--- src/rtl/uart_rx_ctrl.sv ---
// rtl/uart_rx_ctrl.sv - UART receive sequencer: start/data/parity/stop walk, sampler strobes, frame status
// Optional break detector output enabled by defining UART_RX_BREAK_DET_EN.
module uart_rx_ctrl #(
    parameter int DATA_WIDTH = 8,
    parameter int PRESCALE_W = 6
) (
    input  logic                  clk,
    input  logic                  reset_n,
    input  logic                  rx_in,
    input  logic [PRESCALE_W-1:0] prescale,
    input  logic                  par_en,
    input  logic                  sampled_bit,
    input  logic                  par_bit_error,
    output logic                  sample_en,
    output logic                  deser_en,
    output logic                  par_chk_en,
    output logic                  data_valid,
    output logic                  par_err,
    output logic                  stop_err,
`ifdef UART_RX_BREAK_DET_EN
    output logic                  break_det,
`endif
    output logic                  busy
);

    localparam logic [2:0] S_IDLE   = 3'd0;
    localparam logic [2:0] S_START  = 3'd1;
    localparam logic [2:0] S_DATA   = 3'd2;
    localparam logic [2:0] S_PARITY = 3'd3;
    localparam logic [2:0] S_STOP   = 3'd4;
    localparam int BW = $clog2(DATA_WIDTH + 1);

    logic [2:0]            r_state;
    logic [PRESCALE_W-1:0] r_edge_cnt;
    logic [BW-1:0]         r_bit_cnt;
    logic [PRESCALE_W-1:0] r_prescale;
    logic                  r_par_en;
    logic                  r_par_err;
    logic                  r_stop_err;
    logic                  r_busy;

    logic [2:0]            w_state_nxt;
    logic [PRESCALE_W-1:0] w_p_eff;
    logic [PRESCALE_W-1:0] w_mid;
    logic                  w_edge_last;
    logic                  w_at_check;
    logic                  w_at_cap;
    logic                  w_active;

    assign w_p_eff     = (prescale == PRESCALE_W'(16) || prescale == PRESCALE_W'(32))
                         ? prescale : PRESCALE_W'(8);
    assign w_mid       = r_prescale >> 1;
    assign w_edge_last = (r_edge_cnt == r_prescale - PRESCALE_W'(1));
    assign w_at_check  = (r_edge_cnt == w_mid + PRESCALE_W'(2));
    assign w_at_cap    = (r_edge_cnt == w_mid + PRESCALE_W'(3));
    assign w_active    = (r_state != S_IDLE);

    always_comb begin
        w_state_nxt = r_state;
        case (r_state)
            S_IDLE:   if (!rx_in) w_state_nxt = S_START;
            S_START: begin
                if (w_at_check && sampled_bit) w_state_nxt = S_IDLE;
                else if (w_edge_last)          w_state_nxt = S_DATA;
            end
            S_DATA: begin
                if (w_edge_last && r_bit_cnt == BW'(DATA_WIDTH - 1))
                    w_state_nxt = r_par_en ? S_PARITY : S_STOP;
            end
            S_PARITY: if (w_edge_last) w_state_nxt = S_STOP;
            S_STOP:   if (w_edge_last) w_state_nxt = S_IDLE;
            default:  w_state_nxt = S_IDLE;
        endcase
    end

    always_ff @(posedge clk or negedge reset_n) begin
        if (!reset_n) begin
            r_state    <= S_IDLE;
            r_edge_cnt <= '0;
            r_bit_cnt  <= '0;
            r_prescale <= '0;
            r_par_en   <= 1'b0;
            r_par_err  <= 1'b0;
            r_stop_err <= 1'b0;
            r_busy     <= 1'b0;
        end else begin
            r_state <= w_state_nxt;
            r_busy  <= (w_state_nxt != S_IDLE);
            if (!w_active) begin
                r_edge_cnt <= '0;
                r_bit_cnt  <= '0;
                if (!rx_in) begin
                    r_prescale <= w_p_eff;
                    r_par_en   <= par_en;
                    r_par_err  <= 1'b0;
                    r_stop_err <= 1'b0;
                end
            end else begin
                // A glitch abort also lands here, so the counter restarts for the next start bit
                if (w_edge_last || w_state_nxt == S_IDLE)
                    r_edge_cnt <= '0;
                else
                    r_edge_cnt <= r_edge_cnt + PRESCALE_W'(1);
                if (r_state == S_DATA && w_edge_last)
                    r_bit_cnt <= r_bit_cnt + BW'(1);
                if (r_state == S_PARITY && w_at_cap)
                    r_par_err <= par_bit_error;
                if (r_state == S_STOP && w_at_check)
                    r_stop_err <= ~sampled_bit;
            end
        end
    end

    assign sample_en  = w_active && (r_edge_cnt == w_mid - PRESCALE_W'(1) ||
                                     r_edge_cnt == w_mid ||
                                     r_edge_cnt == w_mid + PRESCALE_W'(1));
    assign deser_en   = (r_state == S_DATA)   && w_at_check;
    assign par_chk_en = (r_state == S_PARITY) && w_at_check;
    assign data_valid = (r_state == S_STOP) && w_edge_last && !r_par_err && !r_stop_err;
    assign par_err    = r_par_err;
    assign stop_err   = r_stop_err;
    assign busy       = r_busy;

`ifdef UART_RX_BREAK_DET_EN
    logic r_all_zero;

    always_ff @(posedge clk or negedge reset_n) begin
        if (!reset_n) begin
            r_all_zero <= 1'b0;
        end else if (!w_active) begin
            r_all_zero <= 1'b1;
        end else if ((r_state == S_DATA || r_state == S_PARITY || r_state == S_STOP)
                     && w_at_check && sampled_bit) begin
            r_all_zero <= 1'b0;
        end
    end

    assign break_det = (r_state == S_STOP) && w_edge_last && r_all_zero;
`endif

endmodule

--- config.mk ---
export PLATFORM = asap7
export DESIGN_NAME = uart_rx_ctrl
export DESIGN_NICKNAME = d
export VERILOG_FILES = /design/src/rtl/uart_rx_ctrl.sv
export SDC_FILE = /design/constraint.sdc
export NUM_CORES = 1
export LEC_CHECK = 0
export BUFFER_PORTS_ARGS = -buffer_cell BUFx2_ASAP7_75t_R
export CAP_MARGIN = 40
export CELL_PAD_IN_SITES_DETAIL_PLACEMENT = 0
export CELL_PAD_IN_SITES_GLOBAL_PLACEMENT = 1
export CORE_MARGIN = 1.2
export CORE_UTILIZATION = 25
export CORNER = WC
export CTS_CLUSTER_DIAMETER = 15
export DETAILED_ROUTE_END_ITERATION = 12
export HOLD_SLACK_MARGIN = 6.0
export PLACE_DENSITY = 0.59
export SLEW_MARGIN = 40
export SYNTH_ARGS = -nofsm -noshare
export SYNTH_HDL_FRONTEND = slang
export SYNTH_SLANG_ARGS = --single-unit
--- constraint.sdc ---
# times in ps, capacitances in fF
create_clock -name clk -period 460 [get_ports clk]
set_input_delay 69 -clock clk [delete_from_list [all_inputs] [get_ports clk]]
set_output_delay 69 -clock clk [all_outputs]
set_load 2 [all_outputs]
==> results of run 1 <==
power breakdown:
part | internal, mW | switching (mW)
logic | 0.0569 | 0.0476
clock network | 0.0110 | 0.0127
registers | 0.0414 | 0.00577
total | 0.109 | 0.0660
metrics by stage:
stage	hold WS, ps	cells	setup slack [ps]	total power [mW]
2_1_floorplan	40.75	162	-49.48	0.1320
3_3_place_gp	100.7	263	-18.34	0.1410
3_5_place_dp	100.1	263	-22.01	0.1408
4_1_cts	9.966	276	-69.56	0.1714
5_1_grt	8.985	280	-82.23	0.1839
6_report	9.148	280	-67.76	0.1756
timing repair:
action / CTS / global route
setup endpoints to repair: 12 / 15
gates resized for setup: 10 / 13
pin swaps: 5 / 11
setup buffers: 9 / 5
gates cloned: 0 / 0
hold buffers: 0 / 0
per-layer routing:
layer / share of wire [%] / track usage (%) / up-vias
M7: 0 / 0 / -
M6: 0 / 0 / 0
M5: 4.1 / 1.620 / 0
M4: 7.4 / 1.054 / 14
M3: 47 / 7.905 / 65
M2: 41 / 9.495 / 863
M1: - / - / 619
logic make-up (layout without fill, tap and decap cells):
logic type	Yosys count	in the layout	synth area share [%]
simple gates	55	55	25.60
compound gates	33	33	19.77
buf+inv	23	77	7.586
flops	20	20	37.93
xor+xnor	11	11	8.899
other cells	1	20	0.2188
registers in the layout (all words and copies together), names as in the netlist:
signal	cells
r_state	3
r_edge_cnt	6
busy	1
par_err	1
stop_err	1
r_bit_cnt	4
r_par_en	1
r_prescale	3
synthesized netlist by cell type:
cell | number | area share (%)
OA31x2 | 1 | 1.1
AO31x2 | 1 | 1.2
TIEHIx1 | 1 | 0.22
AND3x1 | 12 | 5.3
AO211x2 | 1 | 1.2
OAI22x1 | 2 | 1.5
INVx1 | 16 | 3.5
XOR2x2 | 3 | 2.4
NOR2x1 | 6 | 2.6
OA21x2 | 6 | 3.1
AND4x1 | 5 | 2.6
AND4x2 | 2 | 1.2
OAI21x1 | 3 | 1.8
AO32x1 | 3 | 1.8
DFFASRHQNx1 | 20 | 38
AOI21x1 | 2 | 1.2
BUFx2 | 2 | 0.73
OR2x2 | 4 | 1.8
OR4x1 | 2 | 1.0
AND2x2 | 8 | 3.5
XNOR2x1 | 1 | 0.88
BUFx3 | 1 | 0.44
OA211x2 | 5 | 2.9
NOR3x1 | 2 | 1.6
AO221x1 | 1 | 0.73
OR3x1 | 8 | 3.5
XNOR2x2 | 7 | 5.6
BUFx6f | 4 | 2.9
AO21x1 | 8 | 3.5
NAND2x1 | 6 | 2.6
worst reg2reg max path, stage delays in order (launching register included):
cell,delay [ps]
DFFASRHQNx1,109
BUFx3,41
XNOR2x1,33
XNOR2x2,60
BUFx3,30
OR3x1,53
OA211x2,58
OR3x2,68
OA211x2,55
path summary, 6_finish.rpt:
| check | startpoint | end | slack (ps) | depth (start not counted) |
|---|---|---|---|---|
| worst max-delay path | r_prescale[3] | sample_en | -68 | 7 |
| worst min-delay path | reset_n | r_prescale[4] | 9 | 1 |
| worst max register to register | r_prescale[3] | r_edge_cnt[1] | -45 | 8 |
| worst min register to register | r_bit_cnt[3] | r_bit_cnt[3] | 105 | 1 |
| max in group asynchronous | reset_n | r_state[0] | 412 | 1 |
| min in group clk | prescale[5] | r_prescale[5] | 19 | 3 |
final cells by class:
cell class,instances,area (um2)
Sequential cell,20,7.582
Fill cell,411,49.11
Timing Repair Buffer,57,4.695
Multi-Input combinational cell,99,11.30
Tap cell,64,1.866
Clock buffer,4,0.3937
Inverter,16,0.6998
Tie cell,20,0.8748
==> metrics.cfg, run 1 <==
[outcome]
status = complete, but fails checks
violations = negative setup slack

[global_routing]
grt_pass1_vias = 1424
gr-total-overflow = 0
grt_pass1_wl_um = 677
grt_use_total_pct = 4.119
grt_max_degree = 21

[detailed_routing]
dr_wl_m3_um = 196
routed_wirelength_um = 417
vias = 1561
drtIter0Drc = 15
route.layer.m2.wl_um = 173
via_per_inst = 5.575
wl_per_cell_um = 1.489
first_pass_iters = 4
m4_length_um = 31
drc = 0
route.antenna.remaining_nets = 0

[power_and_ir_drop]
power_leakage_nw = 352.6
irDropWorstVdd_v = 0.001489
powerDensity_nw_per_um2 = 6406

[critical_path]
critPathTopFamily = compound AO/OA/AOI/OAI gates
critPathMaxFanout = 3
cpPeakStageDelay_ps = 109
cp.arrival_ps = 459
crit_path_frequent_cell = AO32x1
path_buf_inv = 1
worstSetupPathType = reg -> out
start_kind = register
cp_cell_sequence = XNOR2x2 -> OA21x2 -> AO21x1 -> AO32x1 -> AO32x1 -> AND2x2 -> BUFx6f
cp.required_ps = 391
end_kind = output port
cpMaxStageDelayCell = DFFASRHQNx1

[clock_network]
clock_latency_ps = 69
cts-htree-levels = 1
cts_tree = done
cts-root-buf = BUFx2
cts_buffers = 3
clkTransAtPathRegs_ps = 55
cts_buffer_depth = 2
clock_sinks = 20

[place]
detailed_place.area_um2 = 25.24
gp_congestion = 0.5536
numPortBuffers = 18
dpl.hpwl_um = 320.5

[floorplan]
core_um2 = 76.52
chipWidth_um = 11.34
die_h_um = 11.34
ios = 19
start_util_pct = 26.12
die-area_um2 = 128.6
rows = 32

[sta]
finalClockSkew_ps = 6.044
period_needed_ps = 527.8
setup_viol = 12
relSlewSlack_pct = 56.06
setup_slack_ps = -67.76
period_share_pct = 114.7
setup_tns_ps = -478.6
rsz0062_at_grt = yes
clock.fmax_mhz = 1895
slew_violations = 0
hold_violations = 0
tightest_slew_ps = 140.6

[final_layout]
num_antenna_cells = 0
postLayoutCellArea_um2 = 27.41
final_common_cell = BUFx2
drive_gt1_share_pct = 48.61
nNetsFinal = 229
mostFrequentLayoutCells = BUFx2 (43), DFFASRHQNx1 (20), TIEHIx1 (20)
syn_to_final_growth_pct = 37.13
final_util_pct = 35.82

[synthesis]
ys_warn_count = 1
seq_area_frac_synth_pct = 37.93
synth_area_um2 = 19.99
synth_seq_cells = 20
synth_cell_types = 30
synth_area_per_cell_um2 = 0.1398
syn-instance-count = 143

[run]
cap_violations = 0

[min_path]
hold_path_class = in -> async

Power figures use the tool's default switching activity.
==> run 2, diff against run 1 <==
- PLACE_DENSITY: 0.59 -> not set
- PLACE_DENSITY_LB_ADDON: not set -> 0.15
==> run 2 against run 1 <==
Net effect: the flow still finishes with violations (negative setup slack); clock power hardly changed; non-clock buffer count decreased by 1; sequential power is 1% higher; largest cell class unchanged.
==> metrics.cfg, run 2 (synthesis results as in run 1) <==
[floorplan]
ios = 19
die-area_um2 = 128.6
die_h_um = 11.34
start_util_pct = 26.12
chipWidth_um = 11.34
rows = 32
core_um2 = 76.52

[critical_path]
worstSetupPathType = reg -> out
cp.required_ps = 391
reg2reg_depth = 8
critPathMaxFanout = 3
start_kind = register
r2r_start = r_edge_cnt[3]
reg2reg_to = r_edge_cnt[1]
cp.arrival_ps = 467
r2r_setup_slack_ps = -55
end_kind = output port

[global_routing]
grt_pass1_vias = 1461
grt_use_total_pct = 4.331
grt_max_degree = 21
grt_pass1_wl_um = 690
gr-total-overflow = 0

[final_layout]
largest_register = r_edge_cnt
postLayoutCellArea_um2 = 27.05
final_common_cell = BUFx2
seqCellArea_um2 = 7.582
nNetsFinal = 228
stdcell_count = 279
syn_to_final_growth_pct = 35.30
multi_input_area_um2 = 11.12
num_antenna_cells = 0
fill_cells = 389
drive_gt1_share_pct = 47.91
largest_reg_flops = 6
final_util_pct = 35.35
mostFrequentLayoutCells = BUFx2 (42), DFFASRHQNx1 (20), TIEHIx1 (20)
top_regs = r_edge_cnt (6), r_bit_cnt (4)

[clock_network]
cts-htree-levels = 1
cts-root-buf = BUFx2
cts_tree = done
clock_latency_ps = 70
cts_buffers = 3
cts_buffer_depth = 2
clkTransAtPathRegs_ps = 57
cts_hold_buf = 0
clock_sinks = 20

[detailed_routing]
drtIter0Drc = 34
vias = 1551
drc = 0
via_per_inst = 5.559
wl_per_cell_um = 1.545
route.antenna.remaining_nets = 0
routed_wirelength_um = 431
first_pass_iters = 3

[min_path]
hold_path_class = in -> async

[place]
gp_congestion = 0.5295
dpl.hpwl_um = 327.5
detailed_place.area_um2 = 25.00
place_inst = 261
numPortBuffers = 18

[sta]
slew_violations = 0
finalClockSkew_ps = 6.768
period_share_pct = 116.6
tightest_slew_ps = 146.4
hold_violations = 0
clock.fmax_mhz = 1864
relSlewSlack_pct = 54.25
rsz0062_at_grt = yes
setup_viol = 16
period_needed_ps = 536.4
whs_ps = 6.755
setup_slack_ps = -76.37

[power_and_ir_drop]
power_mw = 0.1776
irDropWorstVdd_v = 0.001294
powerDensity_nw_per_um2 = 6566
power_leakage_nw = 343.2

[outcome]
violations = negative setup slack
status = complete, but fails checks

[run]
cap_violations = 0

-- run 2: changes by cell type in the layout (fill, tap and decap cells not counted), sizes merged --
cell	previous run	this run
BUF	61	60
-- run 2: metrics by stage --
step	TNS (ps)	setup WS [ps]
after detailed placement	-101.3	-20.16
after global routing	-847.6	-89.99
final	-595.3	-76.37
after global placement	-41.62	-12.53
after floorplan	-146.2	-49.48
after CTS	-625.8	-80.54
-- run 2: layout make-up --
type / instances / area share (%)
Tap cell: 64 / 6.900
Multi-Input combinational cell: 99 / 41.13
Timing Repair Buffer: 56 / 16.66
Sequential cell: 20 / 28.03
Tie cell: 20 / 3.235
Clock buffer: 4 / 1.456
Inverter: 16 / 2.588
-- run 2: where the power goes --
| group | internal [mW] | total (mW) | switching (mW) |
|---|---|---|---|
| logic | 0.0581 | 0.106 | 0.0475 |
| clock network | 0.0110 | 0.0238 | 0.0129 |
| registers | 0.0414 | 0.0479 | 0.00649 |
-- run 2: repair_timing --
action,in CTS,in global routing
setup buffers,13,3
endpoints found under the setup margin,13,19
gates resized for setup,19,2
pin swaps,12,8
-- run 2: metal layers --
metal | wire [um] | global-route usage [%]
M6 | 0 | 0
M3 | 218 | 8.884
M7 | 0 | 0
M5 | 15 | 1.587
M2 | 175 | 9.289
M4 | 22 | 1.245
-- run 2: worst max-delay path by stage --
stage | startpoint | endpoint | slack, ps | depth (start not counted)
after floorplan | r_edge_cnt[1] | r_edge_cnt[0] | -49 | 8
after global placement | r_prescale[3] | sample_en | -13 | 7
after detailed placement | r_prescale[3] | r_edge_cnt[1] | -20 | 6
after CTS | r_edge_cnt[3] | sample_en | -81 | 7
after global routing | r_edge_cnt[3] | sample_en | -90 | 7
final | r_edge_cnt[3] | sample_en | -76 | 7
-- run 2: critical path, cell delays in order, from the launching register on --
cell         delay, ps
DFFASRHQNx1        116
XNOR2x2             67
OA21x2              36
AO21x1              32
AO32x1              43
AO32x1              44
AND2x2              32
BUFx6f              26
==> run 3, diff against run 2 <==
- BUFFER_PORTS_ARGS: -buffer_cell BUFx2_ASAP7_75t_R -> -buffer_cell BUFx3_ASAP7_75t_R
==> run 3 against run 2 <==
Net effect: the flow still finishes with violations (negative setup slack); global-route usage about the same; via count down 0.26%; combinational power about the same; critical path depth stayed put; total power is 1.1% lower; critical endpoint unchanged; non-clock buffer count decreased by 3; final cell count decreased by 1.1%; clock-buffer cell count did not move; first-iteration DRC count fell by 47%; wire length shrank 0.23%; fmax increased by 1.2%.
==> metrics.cfg, run 3 (synthesis results as in run 1) <==
[final_layout]
syn_to_final_growth_pct = 36.91
nNetsFinal = 225
mostFrequentLayoutCells = BUFx2 (27), BUFx3 (25), DFFASRHQNx1 (20), TIEHIx1 (20), INVx1 (16)
largest_register = r_edge_cnt
final_common_cell = BUFx2
drive_gt1_share_pct = 47.64
top_regs = r_edge_cnt (6), r_bit_cnt (4)
largest_reg_flops = 6
num_antenna_cells = 0

[global_routing]
grt_max_degree = 21
use_m4_pct = 1.373
gr-total-overflow = 0
grt_pass1_wl_um = 705
top_usage_layer = M2
use_m2_pct = 9.819
grt_use_total_pct = 4.372
m3_usage_pct = 8.688
grt_pass1_vias = 1490

[sta]
setup_viol = 13
finalClockSkew_ps = 8.353
hold_violations = 0
clock.fmax_mhz = 1886
period_share_pct = 115.2
setup_slack_ps = -70.14
whs_ps = 13.40
tightest_slew_ps = 100.7
rsz0062_at_grt = yes
period_needed_ps = 530.1
slew_violations = 0
relSlewSlack_pct = 68.54
setup_tns_ps = -526.3

[detailed_routing]
routed_wirelength_um = 430
first_pass_iters = 2
via_per_inst = 5.605
vias = 1547
drtIter0Drc = 18
drc = 0
wl_per_cell_um = 1.558
route.antenna.remaining_nets = 0

[clock_network]
cts_tree = done
cts-root-buf = BUFx2
cts_buffer_depth = 2
clock_latency_ps = 72
cts_buffers = 3
cts-htree-levels = 1
clkTransAtPathRegs_ps = 61
clock_sinks = 20

[critical_path]
cp.required_ps = 391
start_kind = register
cp_cell_sequence = XNOR2x2 -> OR3x1 -> OA211x2 -> AOI21x1 -> AO32x1 -> AND2x2 -> BUFx6f
cpMaxStageDelayCell = DFFASRHQNx1
worstSetupPathType = reg -> out
critPathMaxFanout = 3
end_kind = output port
setup.worst_path.start = r_prescale[5]
critPathTopFamily = flip-flops
path_buf_inv = 1
cp.arrival_ps = 461
r2r_start = r_prescale[5]
reg2reg_depth = 9
cpPeakStageDelay_ps = 112
cp.depth = 7

[power_and_ir_drop]
power_leakage_nw = 357.3
irDropWorstVdd_v = 0.001913
clkPwrFrac_pct = 13.8
powerDensity_nw_per_um2 = 6420
power.share.combinational_pct = 59.3
p_int_mw = 0.1083
p_sw_mw = 0.06708
swShare_pct = 38.18
power_mw = 0.1757
power_frac_seq_pct = 26.9

[floorplan]
rows = 32
die-area_um2 = 128.6
chipWidth_um = 11.34
ios = 19
die_h_um = 11.34
core_um2 = 76.52
start_util_pct = 26.12

[run]
cap_violations = 0

[outcome]
violations = negative setup slack
status = complete, but fails checks

[place]
dpl.hpwl_um = 337
gp_congestion = 0.5351
numPortBuffers = 18

[min_path]
hold_path_class = in -> async

==> run 3: cell count changes in the layout (fill, tap and decap cells not counted), sizes merged <==
| cell | delta |
|---|---|
| BUF | -3 |
==> run 3: power by group through the flow <==
| stage | sequential (mW) | combinational, mW | clock (mW) |
|---|---|---|---|
| after floorplan | 0.0500 | 0.0821 | 0 |
| after global placement | 0.0488 | 0.0918 | 0 |
| after detailed placement | 0.0487 | 0.0925 | 0 |
| after CTS | 0.0474 | 0.101 | 0.0247 |
| after global routing | 0.0478 | 0.110 | 0.0260 |
| final | 0.0473 | 0.104 | 0.0243 |
==> run 3: layer usage <==
layer	share of wire (%)	wire, um
M2	43	186
M3	48	205
M4	4.9	21
M5	3.5	15
M6	0	0
M7	0	0
==> run 3: worst paths after layout <==
kind	slack, ps	end
setup / recovery	-70	sample_en
hold / removal	13	par_err
setup reg to reg	-47	r_edge_cnt[1]
hold reg to reg	104	r_bit_cnt[3]
max in group asynchronous	407	r_edge_cnt[5]
min in group clk	14	r_par_en
==> run 3: final cells by class <==
class / instances / area [um2]
inverter: 16 / 0.6998
tie: 20 / 0.8748
timing repair buffer: 53 / 4.636
tap: 64 / 1.866
multi-input combinational: 99 / 11.31
fill: 372 / 49.15
clock buffer: 4 / 0.3937
sequential: 20 / 7.582
==> run 3: timing repair <==
action / 4_1_cts / 5_1_grt
setup endpoints to repair: 12 / 14
endpoints found under the hold margin: 20 / 0
setup buffers: 7 / 4
pin swaps: 6 / 8
hold buffers: 1 / 0
resized for setup: 14 / 8
==> run 3: per-stage QoR <==
step / cells / utilization (%) / area [um2] / setup WS (ps)
detailed placement: 260 / 32.89 / 25.17 / -28.91
CTS: 272 / 34.81 / 26.64 / -80.08
global route: 276 / 35.77 / 27.37 / -87.16
finish: 276 / 35.77 / 27.37 / -70.14
global placement: 260 / 32.89 / 25.17 / -22.02
floorplan: 162 / - / 20.82 / -49.48
